## config.mk

```make
export PLATFORM = asap7
export DESIGN_NAME = uart_rx_fifo
export DESIGN_NICKNAME = d
export VERILOG_FILES = /design/src/rtl/uart_rx_fifo.sv
export SDC_FILE = /design/constraint.sdc
export NUM_CORES = 1
export LEC_CHECK = 0
export BUFFER_PORTS_ARGS = -buffer_cell BUFx2_ASAP7_75t_R
export CORE_MARGIN = 1
export CORE_UTILIZATION = 35
export CORNER = TC
export CTS_CLUSTER_SIZE = 40
export DETAILED_ROUTE_END_ITERATION = 8
export GPL_TIMING_DRIVEN = 0
export PLACE_DENSITY = 0.66
export SLEW_MARGIN = 20
export SYNTH_ARGS = -nofsm -noshare
export SYNTH_HDL_FRONTEND = slang
export SYNTH_SLANG_ARGS = --single-unit
```

## constraint.sdc

```tcl
# times in ps, capacitances in fF
create_clock -name ISCLK -period 280 [get_ports ISCLK]
set_input_delay 14 -clock ISCLK [delete_from_list [all_inputs] [get_ports ISCLK]]
set_output_delay 14 -clock ISCLK [all_outputs]
set_load 2 [all_outputs]
```

## src/rtl/uart_rx_fifo.sv

```systemverilog
// -----------------------------------------------------------------------------
// uart_rx_fifo
//
// Receive-side byte buffer placed directly behind the UART receiver. A small
// capture FSM watches the receiver busy line and generates one push per frame
// on the busy falling edge, sampling the receiver's parallel byte in that same
// cycle. Bytes are held in a first-word-fall-through FIFO that the host drains
// with a single-cycle read strobe. Everything runs on the receiver's 16x
// oversampling clock, so no clock-domain crossing is required.
//
// Parameters:
//   DEPTH     number of byte entries (power of two, 2..16)
//   AW        pointer width, log2(DEPTH)
//
// Ports:
//   ISCLK     in   16x oversampling clock shared with the receiver
//   IRST_N    in   asynchronous active-low reset
//   IRXDATA   in   [7:0] byte from the receiver, stable when IRX_BUSY falls
//   IRX_BUSY  in   receiver busy, start-bit detection to end of stop bit
//   IRD       in   pop strobe, one pop per cycle it is high
//   ICLR_OVR  in   clears the sticky overrun flag
//   ODATA     out  [7:0] head-of-FIFO byte, 8'h00 when empty
//   OVALID    out  FIFO not empty
//   OFULL     out  FIFO holds DEPTH bytes
//   OCOUNT    out  [AW:0] number of stored bytes
//   OOVERRUN  out  sticky flag, set when a byte was dropped on a full FIFO
// -----------------------------------------------------------------------------
module uart_rx_fifo #(
    parameter int DEPTH = 8,
    parameter int AW    = 3
) (
    input  logic          ISCLK,
    input  logic          IRST_N,
    input  logic [7:0]    IRXDATA,
    input  logic          IRX_BUSY,
    input  logic          IRD,
    input  logic          ICLR_OVR,
    output logic [7:0]    ODATA,
    output logic          OVALID,
    output logic          OFULL,
    output logic [AW:0]   OCOUNT,
    output logic          OOVERRUN
);

    typedef enum logic [0:0] {
        S_IDLE = 1'b0,
        S_BUSY = 1'b1
    } cap_state_e;

    localparam logic [AW-1:0] PTR_INC  = AW'(1);
    localparam logic [AW:0]   CNT_INC  = (AW+1)'(1);
    localparam logic [AW:0]   CNT_ZERO = (AW+1)'(0);
    localparam logic [AW:0]   CNT_FULL = (AW+1)'(DEPTH);

    cap_state_e        state_q, state_d;
    logic [AW-1:0]     wp_q, wp_d;
    logic [AW-1:0]     rp_q, rp_d;
    logic [AW:0]       count_q, count_d;
    logic              ovr_q, ovr_d;
    logic [7:0]        mem_q [DEPTH];

    logic              push_s;
    logic              pop_s;
    logic              push_acc_s;
    logic              drop_s;

    // Capture FSM next state: one push per busy pulse, issued on the cycle busy is seen low
    always_comb begin
        state_d = state_q;
        push_s  = 1'b0;
        case (state_q)
            S_IDLE: begin
                if (IRX_BUSY) begin
                    state_d = S_BUSY;
                end else begin
                    state_d = S_IDLE;
                end
            end
            S_BUSY: begin
                if (!IRX_BUSY) begin
                    push_s  = 1'b1;
                    state_d = S_IDLE;
                end else begin
                    state_d = S_BUSY;
                end
            end
            default: begin
                state_d = S_IDLE;
                push_s  = 1'b0;
            end
        endcase
    end

    // Pop/push qualification; a pop frees the slot a simultaneous push lands in
    always_comb begin
        pop_s      = IRD && (count_q != CNT_ZERO);
        push_acc_s = push_s && ((count_q != CNT_FULL) || pop_s);
        drop_s     = push_s && !push_acc_s;
    end

    // Pointer, count and overrun next-state
    always_comb begin
        wp_d    = wp_q;
        rp_d    = rp_q;
        count_d = count_q;
        ovr_d   = ovr_q;

        if (push_acc_s) begin
            wp_d = wp_q + PTR_INC;
        end else begin
            wp_d = wp_q;
        end

        if (pop_s) begin
            rp_d = rp_q + PTR_INC;
        end else begin
            rp_d = rp_q;
        end

        case ({push_acc_s, pop_s})
            2'b10:   count_d = count_q + CNT_INC;
            2'b01:   count_d = count_q - CNT_INC;
            default: count_d = count_q;
        endcase

        // A drop in the same cycle as a clear keeps the flag set
        if (drop_s) begin
            ovr_d = 1'b1;
        end else if (ICLR_OVR) begin
            ovr_d = 1'b0;
        end else begin
            ovr_d = ovr_q;
        end
    end

    // Control state registers with asynchronous reset
    always_ff @(posedge ISCLK or negedge IRST_N) begin
        if (!IRST_N) begin
            state_q <= S_IDLE;
            wp_q    <= {AW{1'b0}};
            rp_q    <= {AW{1'b0}};
            count_q <= {(AW+1){1'b0}};
            ovr_q   <= 1'b0;
        end else begin
            state_q <= state_d;
            wp_q    <= wp_d;
            rp_q    <= rp_d;
            count_q <= count_d;
            ovr_q   <= ovr_d;
        end
    end

    // Byte storage; contents intentionally survive reset since count gates visibility
    always_ff @(posedge ISCLK) begin
        if (push_acc_s) begin
            mem_q[wp_q] <= IRXDATA;
        end
    end

    // Outputs decoded from registered state only
    always_comb begin
        OVALID   = (count_q != CNT_ZERO);
        OFULL    = (count_q == CNT_FULL);
        OCOUNT   = count_q;
        OOVERRUN = ovr_q;
        if (count_q != CNT_ZERO) begin
            ODATA = mem_q[rp_q];
        end else begin
            ODATA = 8'h00;
        end
    end

endmodule

```

# Word-level counts from Yosys, hierarchy flattened
# Memories as Yosys holds them, arrays and structs flattened.
# Cells that the tools add are included.
dict set report totals {
  regBits 12
  mem_bits_rw 64
  input_bits 13
  out_inout_bits 15
  memories 1
}
dict set report op_classes {
  addsub 4
  n_eq_ne 4
  n_mux 9
  reduce_logical 8
}
# name words width rd rd_clocked_by_memory_dff write_ports line_no
set memory_table {}
lappend memory_table {mem_q 8 8 1 0 1 60} ;# logic [7:0] mem_q [DEPTH];
# op count
set op_table {}
lappend op_table {{2-to-1 mux 8 bit} 1}
lappend op_table {{one-hot mux 4 bit (2 select lines)} 1}
lappend op_table {{2-to-1 mux 1 bit} 7}
lappend op_table {{adder 3 x 1 -> 3 bit, second input constant} 2}
lappend op_table {{adder 4 x 1 -> 4 bit, second input constant} 1}
lappend op_table {{equality test 4 bit, second input constant} 1}
lappend op_table {{!= test 4 bit, second input constant} 1}
lappend op_table {{nonzero test 2 bit} 2}
lappend op_table {{nonzero test 4 bit} 1}
lappend op_table {{subtractor 4 x 1 -> 4 bit, second input constant} 1}
lappend op_table {{logical AND 1 bit} 3}
lappend op_table {{equality test 2 x 1 -> 1 bit, second input constant} 1}
lappend op_table {{equality test 2 bit, second input constant} 1}
lappend op_table {{zero test 1 bit} 1}
lappend op_table {{logical OR 1 bit} 1}

# Logic depth before layout (Yosys ltp)
# Gate-level depths: netlist of run 1.
dict set report logic_depth {
  depth_word 7
  ltp_mapped 7
  depth_no_buf 6
}

# Worst setup path before layout of run 1
# No wires, ideal clock.
dict set report synth_path {
  path_kind {register to register}
  startpoint {register count_q[0] (netlist: OCOUNT[0])}
  endpoint {register count_q[1] (netlist: OCOUNT[1])}
  setup_ps 28.3
  arrival_time_ps 249.1
  t_required_ps 251.7
  setup_slack_ps 2.6
  path_stages_with_launch 6
  n_path_buf 0
  synth_period_minus_slack_ps 277.4
  cell_sequence {DFFASRHQNx1 > AND4x2 > NOR2x2 > FAx1 > AND3x1 > AOI211x1}
}
dict set report synth_between {
  elab_chain_len 6
  word_cells_on_any_way 11
  cone_classes {2 x add/sub; 3 x eq/ne; 1 x mux; 5 x reduce/logical}
}
# item line_no
set synth_lines {}
lappend synth_lines {{start: declaration} 58} ;# logic [AW:0] count_q, count_d;
lappend synth_lines {{start signal: assignment} 142} ;# count_q <= {(AW+1){1'b0}};
lappend synth_lines {{start signal: assignment} 148} ;# count_q <= count_d;
lappend synth_lines {{nonzero test 4 bit} 96} ;# pop_s = IRD && (count_q != CNT_ZERO);
lappend synth_lines {{logical AND 1 bit} 96}
lappend synth_lines {{logical OR 1 bit} 97} ;# push_acc_s = push_s && ((count_q != CNT_FULL) || pop_s);
lappend synth_lines {{logical AND 1 bit} 97}
lappend synth_lines {{equality test 2 x 1 -> 1 bit / equality test 2 bit (equally long branches)} 120} ;# case ({push_acc_s, pop_s})
lappend synth_lines {{one-hot mux 4 bit (2 select lines) / nonzero test 2 bit (equally long branches)} --}
# Several ways; a longest one is shown, not always the timed one.
# A chain may end at the register's enable or synchronous reset.

# Worst setup path after layout of run 1
dict set report layout_path {
  startpoint {register rp_q[0]}
  endpoint {output port ODATA[4]}
}
dict set report layout_between {
  elab_chain_len 2
}
# item line_no
set layout_lines {}
lappend layout_lines {{start: declaration} 57} ;# logic [AW-1:0] rp_q, rp_d;
lappend layout_lines {{start signal: assignment} 141} ;# rp_q <= {AW{1'b0}};
lappend layout_lines {{start signal: assignment} 147} ;# rp_q <= rp_d;
lappend layout_lines {{memory (8 x 8 bit)} --}
lappend layout_lines {{2-to-1 mux 8 bit} 166} ;# if (count_q != CNT_ZERO) begin
lappend layout_lines {{end: declaration} 38} ;# output logic [7:0] ODATA,
# Every way passes these cells.

==> results.md, run 1 <==
- Die area: 215 um^2
- R2R setup slack: 12 ps
- Setup Crit Path Kind: reg2out
- Final #Nets: 540
- RD Place Congestion: 0.597
- Area grow syn2layout: 18.5%
- Most frequent cells in the layout: INVx1, DFFHQNx1, BUFx2, NAND2x1, AND3x1
- Status: complete, but fails checks
- Distinct cells, synth: 34
- Final Skew: 3.22 ps
- XOR/XNOR Fraction of Synth Area: 1.48%
- Worst reg2reg endpoint: OCOUNT[1]
- N_diodes: 0
- RSZ-0062 raised after global routing: true
- Setup violators final: 8
- Pwr dens: 29,100 nW/um^2
- Crit path time final: 327 ps
- # H-tree levels: 3
- Number of CTS-inserted buffers: 9
- Top Ports: 28
- Yosys warns: 1
- Iteration-0 DRC Markers: 138
- CP max FO: 5
- Routed M2 length: 498 um
- M4 routed WL: 98 um
- Worst-Skew Late Latency: 63 ps
- Starting density of the core: 35.8%
- Sw Pwr: 690 uW
- Worst Path Arrival: 313 ps
- CTS tree: built
- Clock power frac: 11.4%
- Hold Crit Depth: 3
- DRC Markers: 0
- DR pass1 iterations: 3
- Clock buffer depth: 2
- Complex-gate fraction of the synthesized area: 24.0%
- Worst Hold Launch: IRXDATA[4]
- Layout Cells excl Fill: 623
- Leakage: 0.0533 uW
- #FFs+latches synth: 76
- Die H: 14.6 um
- Sw Ratio: 35.7%
- Combinational Power Share: 51.7%
- Kind of start point of the critical path: register
- Power share of the sequential group: 36.9%
- Data required time of the critical path: 266 ps
- Period utilization: 117%
- Post-Route WL: 1260 um
- Vias in the first global route: 3,849
- Via count: 4,155
- First-pass GRT wire length: 1950 um
- Post-route cell area: 66.3 um^2
- Simple-Gate Fraction of Synth Area: 22.7%
- R2R cell count: 6
- Hold endpoint: mem_q[0][4]
- Clock transition at path regs: 24 ps
- Worst R2R Start: OCOUNT[2]
- FP Rows: 46
- I/O Buffers: 27
- Final hold violations: 0
- Adder-Cell Fraction of Synth Area: 0.365%
- Placed Cells incl. Taps: 572
- Setup_tns: -363 ps
- Mapped Cells: 442
- Main combinational cell family by area after synthesis: compound AO/OA/AOI/OAI gates
- All-Layer GR Usage: 7.39%
- Vias per cell: 6.67
- HPWL after DPL: 877 um
- Critical path endpoint category: primary output
- Grt total ovfl: 0
- CTS root buffer: BUFx4
- Slew Limit Fails: 0
- Worst min-delay path class: in2reg
- Worst slew margin: 76.3%
- Hold WS: 2.32 ps
- Core Area: 156 um^2
- VDD IR max: 4.94 mV
- Die Width: 14.6 um
- Share of cells above drive strength 1: 36.9%
- Pin count of the biggest net entering global routing: 14
- Fmax: 3060 MHz
- Routed wire length per instance: 2.01 um
- WL M3: 604 um
- Setup ws final: -46.8 ps
- Mapped cell area: 56.0 um^2
- Antenna viol nets, final: 0
- Register area share after synthesis: 41.5%
- Max_cap viols: 0
- Dpl cell area: 61.1 um^2
- Commonest non-fill, non-tap cell in the layout: INVx1
- Internal power: 1240 uW
- Syn Area/Cell: 0.127 um^2
- Failing checks: negative setup slack
- Worst-Margin Slew: 75.8 ps
- Worst slack, placed: -15.0 ps
- Clock sinks: 76
==> cell usage after synthesis <==
cell type | number | area, um^2
XOR2x2 | 1 | 0.160
AND3x1 | 40 | 3.50
AND2x2 | 6 | 0.525
OR2x2 | 3 | 0.262
DFFHQNx1 | 64 | 18.7
INVx1 | 70 | 3.06
OAI21x1 | 2 | 0.233
TIEHIx1 | 1 | 0.0437
DFFASRHQNx1 | 12 | 4.55
XNOR2x1 | 2 | 0.350
OA21x2 | 29 | 2.96
NOR2x1 | 3 | 0.262
AO22x1 | 1 | 0.131
BUFx2 | 13 | 0.948
AOI21x1 | 8 | 0.933
BUFx3 | 3 | 0.262
NAND3x2 | 1 | 0.292
FAx1 | 1 | 0.204
XNOR2x2 | 2 | 0.321
AO21x1 | 36 | 3.15
OR5x1 | 1 | 0.117
OR3x1 | 27 | 2.36
AO21x2 | 10 | 1.02
AO32x1 | 2 | 0.233
NAND2x1 | 52 | 4.55
BUFx6f | 7 | 1.02
AND3x4 | 1 | 0.204
OR4x1 | 2 | 0.204
OA211x2 | 34 | 3.97
BUFx12f | 1 | 0.262
AOI211x1 | 2 | 0.350
AO211x2 | 2 | 0.467
AND4x2 | 1 | 0.117
NOR2x2 | 2 | 0.292
==> per-layer routing <==
layer | track usage, % | vias up | part of all wire, %
M1 | - | 1632 | -
M4 | 1.69 | 40 | 7.8
M2 | 16.7 | 2275 | 40
M6 | 0 | 0 | 0
M3 | 14.4 | 208 | 48
M5 | 3.32 | 0 | 4.4
M7 | 0 | - | 0
==> cell families after synthesis <==
family	after synthesis
buffers and inverters	94
and+or+nand+nor	139
xor gates and xnor gates	5
adders and majority gates	1
other	1
AOI/OAI and AO/OA	126
DFF	76
==> flip-flops by register name (all words and copies together), names as in the netlist <==
name / count
OCOUNT: 4
OOVERRUN: 1
wp_q: 3
rp_q: 3
state_q: 1
mem_q: 64
==> timing repair <==
action | in CTS | in global routing
gates resized for setup | 23 | 4
cloned | 0 | 0
setup endpoints to repair | 11 | 9
setup buffers | 6 | 6
hold buffers | 21 | 2
endpoints found under the hold margin | 70 | 2
pin swaps | 1 | 1
==> final cells by class <==
class                   count  area, um^2
tie cells                  12       0.525
plain buffers              24        3.05
inverters                  70        3.09
flip-flops and latches     76        23.2
repair buffers             62        4.83
clock buffers              12        1.44
well taps                  92        2.68
multi-input cells         271        27.2
clock inverters             4       0.350
fillers                   758        89.9
==> worst max-delay path: stages, from the launching register on <==
cell         delay (ps)
DFFASRHQNx1          79
BUFx6f               32
BUFx6f               21
NAND2x1               9
OA211x2              37
OR3x1                30
AND3x1               18
BUFx2                21
==> through the flow <==
step                      power, uW  utilization [%]
final                          1930             42.5
after global routing           2000             42.5
after CTS                      1900             41.9
after detailed placement       1640             39.1
after global placement         1630             39.1
after floorplan                1470                -
==> worst max-delay path by stage <==
| stage | start | to | slack [ps] | depth (start not counted) |
|---|---|---|---|---|
| after global placement | rp_q[1] | ODATA[5] | -11 | 6 |
| final | rp_q[0] | ODATA[4] | -47 | 7 |
| after floorplan | OCOUNT[0] | OCOUNT[1] | 3 | 5 |
| after global routing | rp_q[0] | ODATA[4] | -55 | 6 |
| after detailed placement | OCOUNT[0] | OCOUNT[1] | -15 | 5 |
| after CTS | rp_q[0] | ODATA[1] | -46 | 6 |
==> power by group through the flow <==
| stage | sequential (uW) | combinational, uW | clock, uW |
|---|---|---|---|
| detailed placement | 737 | 903 | 0 |
| global route | 722 | 1040 | 232 |
| CTS | 712 | 967 | 223 |
| floorplan | 722 | 752 | 0 |
| finish | 712 | 998 | 221 |
| global placement | 735 | 897 | 0 |
Note: power is estimated with default switching activity, not from simulation.
==> run 2, diff against run 1 <==
--- a/config.mk
+++ b/config.mk
@@ -12,7 +12,7 @@
 export CTS_CLUSTER_SIZE = 40
 export DETAILED_ROUTE_END_ITERATION = 8
 export GPL_TIMING_DRIVEN = 0
-export PLACE_DENSITY = 0.66
+export PLACE_DENSITY = 0.59
 export SLEW_MARGIN = 20
 export SYNTH_ARGS = -nofsm -noshare
 export SYNTH_HDL_FRONTEND = slang
==> run 2 against run 1 <==
Net effect:
- the flow still finishes with violations (negative setup slack)
- die area did not move
- clock-buffer cell count unchanged
- power increased by 2.2%
- sequential cell count stayed put
- register-to-register slack gained 2 ps
- maximum frequency is 2.1% higher
- highest routed layer unchanged
- critical path type unchanged
- critical path depth unchanged
- sequential share of layout area shrank 0.51 points
- setup slack better by 6.8 ps
- final cell count down 0.16%
- cell area grew 1.5%
==> results.md, run 2 (synthesized netlist as in run 1, its figures left out) <==
- Fill count: 778 (+2.6%)
- Vias in the first global route: 3,836 (-0.34%)
- Slowest-stage cell, CP: DFFASRHQNx1
- Routed M2 length: 502 um (+0.80%)
- Clock buffer depth: 2 (unchanged)
- Core Area: 156 um^2 (unchanged)
- Worst slew margin: 76.7% (+0.41 points)
- FP Rows: 46 (unchanged)
- CP max FO: 6 (+1)
- Worst R2R Start: OCOUNT[2]
- R2R setup slack: 14 ps (+2 ps)
- Worst min-delay path class: in2reg
- # H-tree levels: 3 (unchanged)
- RSZ-0062 raised after global routing: true
- First-pass GRT wire length: 1940 um (-0.46%)
- Max FFs per register: 64 (unchanged)
- WL M3: 663 um (+9.8%)
- Fmax: 3120 MHz (+2.1%)
- Share of cells above drive strength 1: 37.2% (+0.26 points)
- Area grow syn2layout: 20.3%
- Worst reg2reg endpoint: OCOUNT[1]
- I/O Buffers: 27 (unchanged)
- Starting density of the core: 35.8% (unchanged)
- Kind of start point of the critical path: register
- Iteration-0 DRC Markers: 135 (-2.2%)
- Commonest non-fill, non-tap cell in the layout: INVx1
- Most frequent cells in the layout: INVx1, DFFHQNx1, BUFx2, NAND2x1, AND3x1
- CTS tree: built
- Last element of the critical path: ODATA[6]
- DR pass1 iterations: 4 (+1)
- Post-Route WL: 1270 um (+1.5%)
- Worst-Margin Slew: 74.5 ps (-1.32 ps)
- Final hold violations: 0 (unchanged)
- Antenna viol nets, final: 0 (unchanged)
- Clock sinks: 76 (unchanged)
- Crit path time final: 320 ps (-6.79 ps)
- Crit-path cells: BUFx6f, BUFx6f, NAND2x1, OA211x2, OR3x1, AND3x1, BUFx2
- Status: complete, but fails checks
- Hold Crit Depth: 3 (unchanged)
- Final Skew: 3.25 ps (+0.0293 ps)
- Die H: 14.6 um (unchanged)
- Data required time of the critical path: 266 ps (about the same)
- Hold WS: 3.18 ps (+0.858 ps)
- Setup Crit Path Kind: reg2out
- M4 routed WL: 69 um (-30%)
- VDD IR max: 5.65 mV (+14%)
- Pwr dens: 29,300 nW/um^2 (+0.74%)
- Die area: 215 um^2 (unchanged)
- CP dominant cell by count: BUFx6f
- Die Width: 14.6 um (unchanged)
- Area of the multi-input gates: 27.3 um^2 (+0.64%)
- CTS root buffer: BUFx4
- Leakage: 0.0549 uW (+2.9%)
- R2R cell count: 6 (unchanged)
- Max_cap viols: 0 (unchanged)
- CP startpoint: rp_q[0]
- Top Ports: 28 (unchanged)
- All-Layer GR Usage: 7.45% (+0.065 points)
- Clock transition at path regs: 25 ps (about the same)
- Final #Nets: 540 (unchanged)
- Setup ws final: -40.0 ps (+6.79 ps)
- Slew Limit Fails: 0 (unchanged)
- Grt total ovfl: 0 (unchanged)
- Storage cell area: 23.2 um^2 (unchanged)
- Number of CTS-inserted buffers: 9 (unchanged)
- Setup violators final: 8 (unchanged)
- Vias per cell: 6.66 (-0.20%)
- N_diodes: 0 (unchanged)
- DRC Markers: 0 (unchanged)
- HPWL after DPL: 888 um (+1.2%)
- Routed wire length per instance: 2.05 um (+1.7%)
- Worst-Skew Late Latency: 63 ps (about the same)
- Top reg by flops: mem_q
- Period utilization: 114% (-2.4 points)
- Total power: 1970 uW (+2.2%)
- Critical path endpoint category: primary output
- Pin count of the biggest net entering global routing: 13 (-1)
- Worst Path Arrival: 306 ps (-7 ps)
- Via count: 4,140 (-0.36%)
- Failing checks: negative setup slack
- Crit-path max cell delay: 69 ps (-10 ps)
- RD Place Congestion: 0.549 (-8.0%)
-- run 2: cell count changes in the layout (fill, tap and decap cells not counted), moves of 2 or more --
cell | before | now
NAND2x2 | 0 | 3
NAND2x1 | 52 | 49
BUFx12f | 2 | 8
BUFx2 | 54 | 49
BUFx6f | 13 | 11
-- run 2: cell type report --
type | instances | share of cell area, %
Inverter | 70 | 4.57
Multi-Input combinational cell | 271 | 40.6
Clock buffer | 12 | 1.95
Tie cell | 12 | 0.780
Tap cell | 92 | 3.99
Sequential cell | 76 | 34.5
Clock inverter | 3 | 0.368
Buffer | 24 | 5.52
Timing Repair Buffer | 62 | 7.73
-- run 2: what timing repair did --
action | 4_1_cts | 5_1_grt
setup endpoints to repair | 11 | 9
hold buffers | 19 | 3
gates cloned | 2 | 2
setup buffers | 5 | 4
resized for setup | 37 | 9
pin swaps | 8 | 14
hold endpoints to repair | 65 | 5
-- run 2: where the power goes --
group | leakage [uW] | internal, uW | switching (uW)
registers | 0.0168 | 604 | 106
clock network | 0.00187 | 87.8 | 112
logic | 0.0362 | 585 | 478
-- run 2: per-layer routing --
metal  track usage, %  vias to the layer above  share of wire (%)
M1                  -                     1630                  -
M2               16.2                     2292                 39
M3               15.9                      178                 52
M4               1.21                       40                5.4
M5               2.81                        0                3.1
M6                  0                        0                  0
M7                  0                        -                  0
-- run 2: metrics by stage --
stage          setup WS, ps  instances  TNS [ps]  instance area [um^2]  util, %
2_1_floorplan          2.59        453         0                  56.5        -
3_3_place_gp          -7.74        572     -30.4                  61.1     39.1
6_report              -40.0        622      -307                  67.3     43.1
5_1_grt               -50.4        622      -386                  67.3     43.1
4_1_cts               -40.0        613      -298                  66.2     42.3
3_5_place_dp          -13.0        572     -26.4                  61.1     39.1
-- run 2: worst min path at each step --
stage	from	endpoint	slack [ps]
2_1_floorplan	IRST_N	OCOUNT[0]	-7
3_3_place_gp	IRST_N	OCOUNT[0]	21
3_5_place_dp	IRST_N	OCOUNT[1]	21
4_1_cts	IRXDATA[7]	mem_q[3][7]	0.01
5_1_grt	IRXDATA[0]	mem_q[7][0]	0.3
6_report	IRXDATA[0]	mem_q[7][0]	3
-- run 2: worst max-delay path: cells and delay by family, from the launching register on --
kind / cells / cell delay (ps)
flip-flops: 1 / 69
AO/OA/AOI/OAI: 1 / 38
buffers and inverters: 3 / 76
AND/OR/NAND/NOR: 3 / 58
==> run 3, diff against run 2 <==
--- a/config.mk
+++ b/config.mk
@@ -9,10 +9,11 @@
 export CORE_MARGIN = 1
 export CORE_UTILIZATION = 35
 export CORNER = TC
+export CTS_BUF_LIST = BUFx8_ASAP7_75t_R BUFx16f_ASAP7_75t_R
 export CTS_CLUSTER_SIZE = 40
 export DETAILED_ROUTE_END_ITERATION = 8
 export GPL_TIMING_DRIVEN = 0
-export PLACE_DENSITY = 0.59
+export PLACE_DENSITY = 0.56
 export SLEW_MARGIN = 20
 export SYNTH_ARGS = -nofsm -noshare
 export SYNTH_HDL_FRONTEND = slang
==> run 3 against run 2 <==
Net effect:
- the flow still finishes with violations (negative setup slack)
- maximum frequency is 3.7% higher
- clock-buffer cell count is 3 lower
- wire length is 0.47% higher
- worst hold slack better by 1.1 ps
- sequential power hardly changed
- critical path depth is 1 higher
- register-to-register slack worse by 2 ps
- highest routed layer unchanged
==> results.md, run 3 (synthesized netlist as in run 1, its figures left out) <==
- Total power: 1980 uW (+0.17%)
- # H-tree levels: 3 (unchanged)
- Worst-Skew Late Latency: 53 ps (-10 ps)
- Vias per cell: 6.67 (+0.28%)
- I/O Buffers: 27 (unchanged)
- HPWL after DPL: 903 um (+1.8%)
- Worst slack, placed: -11.9 ps (+1.10 ps)
- Worst Hold Launch: IRXDATA[1]
- Final Skew: 2.95 ps (-0.301 ps)
- Setup ws final: -28.5 ps (+11.5 ps)
- R2R cell count: 6 (unchanged)
- Clock sinks: 76 (unchanged)
- Worst reg2reg endpoint: OCOUNT[1]
- Top reg by flops: mem_q
- Critical path endpoint category: primary output
- All-Layer GR Usage: 7.48% (+0.023 points)
- VDD IR max: 4.99 mV (-12%)
- Clock buffer depth: 2 (unchanged)
- Crit path time final: 309 ps (-11.5 ps)
- Max FFs per register: 64 (unchanged)
- Iteration-0 DRC Markers: 121 (-10%)
- DRC Markers: 0 (unchanged)
- Dpl cell area: 61.1 um^2 (unchanged)
- R2R setup slack: 12 ps (-2 ps)
- Top Ports: 28 (unchanged)
- Worst R2R Start: OCOUNT[2]
- WL M3: 609 um (-8.1%)
- Die area: 215 um^2 (unchanged)
- RSZ-0062 raised after global routing: true
- Fill count: 828 (+6.4%)
- Kind of start point of the critical path: register
- RD Place Congestion: 0.626 (+14%)
- Pin count of the biggest net entering global routing: 13 (unchanged)
- Grt total ovfl: 0 (unchanged)
- Status: complete, but fails checks
- Storage cell area: 23.2 um^2 (unchanged)
- First-pass GRT wire length: 1950 um (+0.57%)
- Slew Limit Fails: 0 (unchanged)
- Period utilization: 110% (-4.1 points)
- Final #Nets: 532 (-1.5%)
- Setup violators final: 8 (unchanged)
- Clock transition at path regs: 15 ps (-10 ps)
- Area grow syn2layout: 19.1%
- CP max FO: 6 (unchanged)
- Failing checks: negative setup slack
- Most frequent cells in the layout: INVx1, DFFHQNx1, NAND2x1, BUFx2, AND3x1
- Hold endpoint: mem_q[3][1]
- Worst Path Arrival: 295 ps (-11 ps)
- Vias in the first global route: 3,750 (-2.2%)
- Fmax: 3240 MHz (+3.7%)
- Final hold violations: 0 (unchanged)
- Max_cap viols: 0 (unchanged)
- CTS root buffer: BUFx8
- Core Area: 156 um^2 (unchanged)
- Routed wire length per instance: 2.08 um (+1.6%)
- Die Width: 14.6 um (unchanged)
- N_diodes: 0 (unchanged)
- FP Rows: 46 (unchanged)
- Leakage: 0.0542 uW (-1.1%)
- Worst min-delay path class: in2reg
- Die H: 14.6 um (unchanged)
- Via count: 4,105 (-0.85%)
- Post-route cell area: 66.7 um^2 (-0.97%)
- Worst slew margin: 78.2% (+1.4 points)
- Starting density of the core: 35.8% (unchanged)
- Area of the multi-input gates: 27.2 um^2 (-0.43%)
- DR pass1 iterations: 4 (unchanged)
- Data required time of the critical path: 266 ps (about the same)
- Pwr dens: 29,600 nW/um^2 (+1.2%)
- Hold Crit Depth: 2 (-1)
- Worst-Margin Slew: 69.9 ps (-4.59 ps)
- Antenna viol nets, final: 0 (unchanged)
- Post-Route WL: 1280 um (+0.47%)
- Routed M2 length: 556 um (+11%)
- Setup Crit Path Kind: reg2out
- M4 routed WL: 69 um (unchanged)
- Commonest non-fill, non-tap cell in the layout: INVx1
- CTS tree: built
- Number of CTS-inserted buffers: 9 (unchanged)
- Share of cells above drive strength 1: 35.0% (-2.2 points)
## run 3: metrics by stage
stage	setup TNS [ps]	hold slack, ps	utilization, %	cells
3_3_place_gp	-55.0	19.8	39.1	572
3_5_place_dp	-52.3	20.1	39.1	572
5_1_grt	-264	1.08	42.7	615
6_report	-204	4.31	42.7	615
2_1_floorplan	0	-7.16	-	453
4_1_cts	-248	0.719	41.6	608
## run 3: timing repair
item,in CTS,in global routing
resized for setup,14,30
setup buffers,7,5
pin swaps,0,9
endpoints found under the hold margin,31,1
hold buffers,13,1
gates cloned,0,1
setup endpoints to repair,11,9
## run 3: how the worst max path moves through the flow
stage	depth (start not counted)	endpoint	startpoint	slack, ps
after floorplan	5	OCOUNT[1]	OCOUNT[0]	3
after global placement	5	OCOUNT[1]	OCOUNT[0]	-8
after detailed placement	5	OCOUNT[1]	OCOUNT[0]	-12
after global routing	7	ODATA[1]	rp_q[0]	-36
after CTS	6	ODATA[1]	rp_q[0]	-34
final	8	ODATA[0]	rp_q[0]	-29
## run 3: power breakdown
part           internal, uW  total [uW]  switching [uW]  leakage (uW)
clock network           115         228             113       0.00243
registers               608         712             104        0.0168
logic                   562        1040             474        0.0350
total                  1280        1980             691        0.0542
## run 3: per-layer routing
layer	track usage, %	share of wire (%)	vias to the layer above
M4	1.40	5.4	35
M1	-	-	1615
M2	17.8	43	2288
M5	2.97	3.5	0
M7	0	0	-
M3	14.4	48	167
M6	0	0	0
## run 3: worst max-delay path, cell delays in order (launching register included)
cell         delay, ps
DFFASRHQNx1         58
BUFx6f              23
BUFx12f             21
BUFx12f             18
NAND2x1              8
OA211x2             35
OR3x1               31
AND3x1              21
BUFx3               22
## run 3: layout make-up
type | count | area share, %
Inverter | 70 | 4.70
Tap cell | 92 | 4.02
Buffer | 24 | 5.14
Clock buffer | 9 | 2.36
Timing Repair Buffer | 54 | 6.78
Multi-Input combinational cell | 271 | 40.8
Tie cell | 12 | 0.787
Sequential cell | 76 | 34.8
Clock inverter | 7 | 0.547
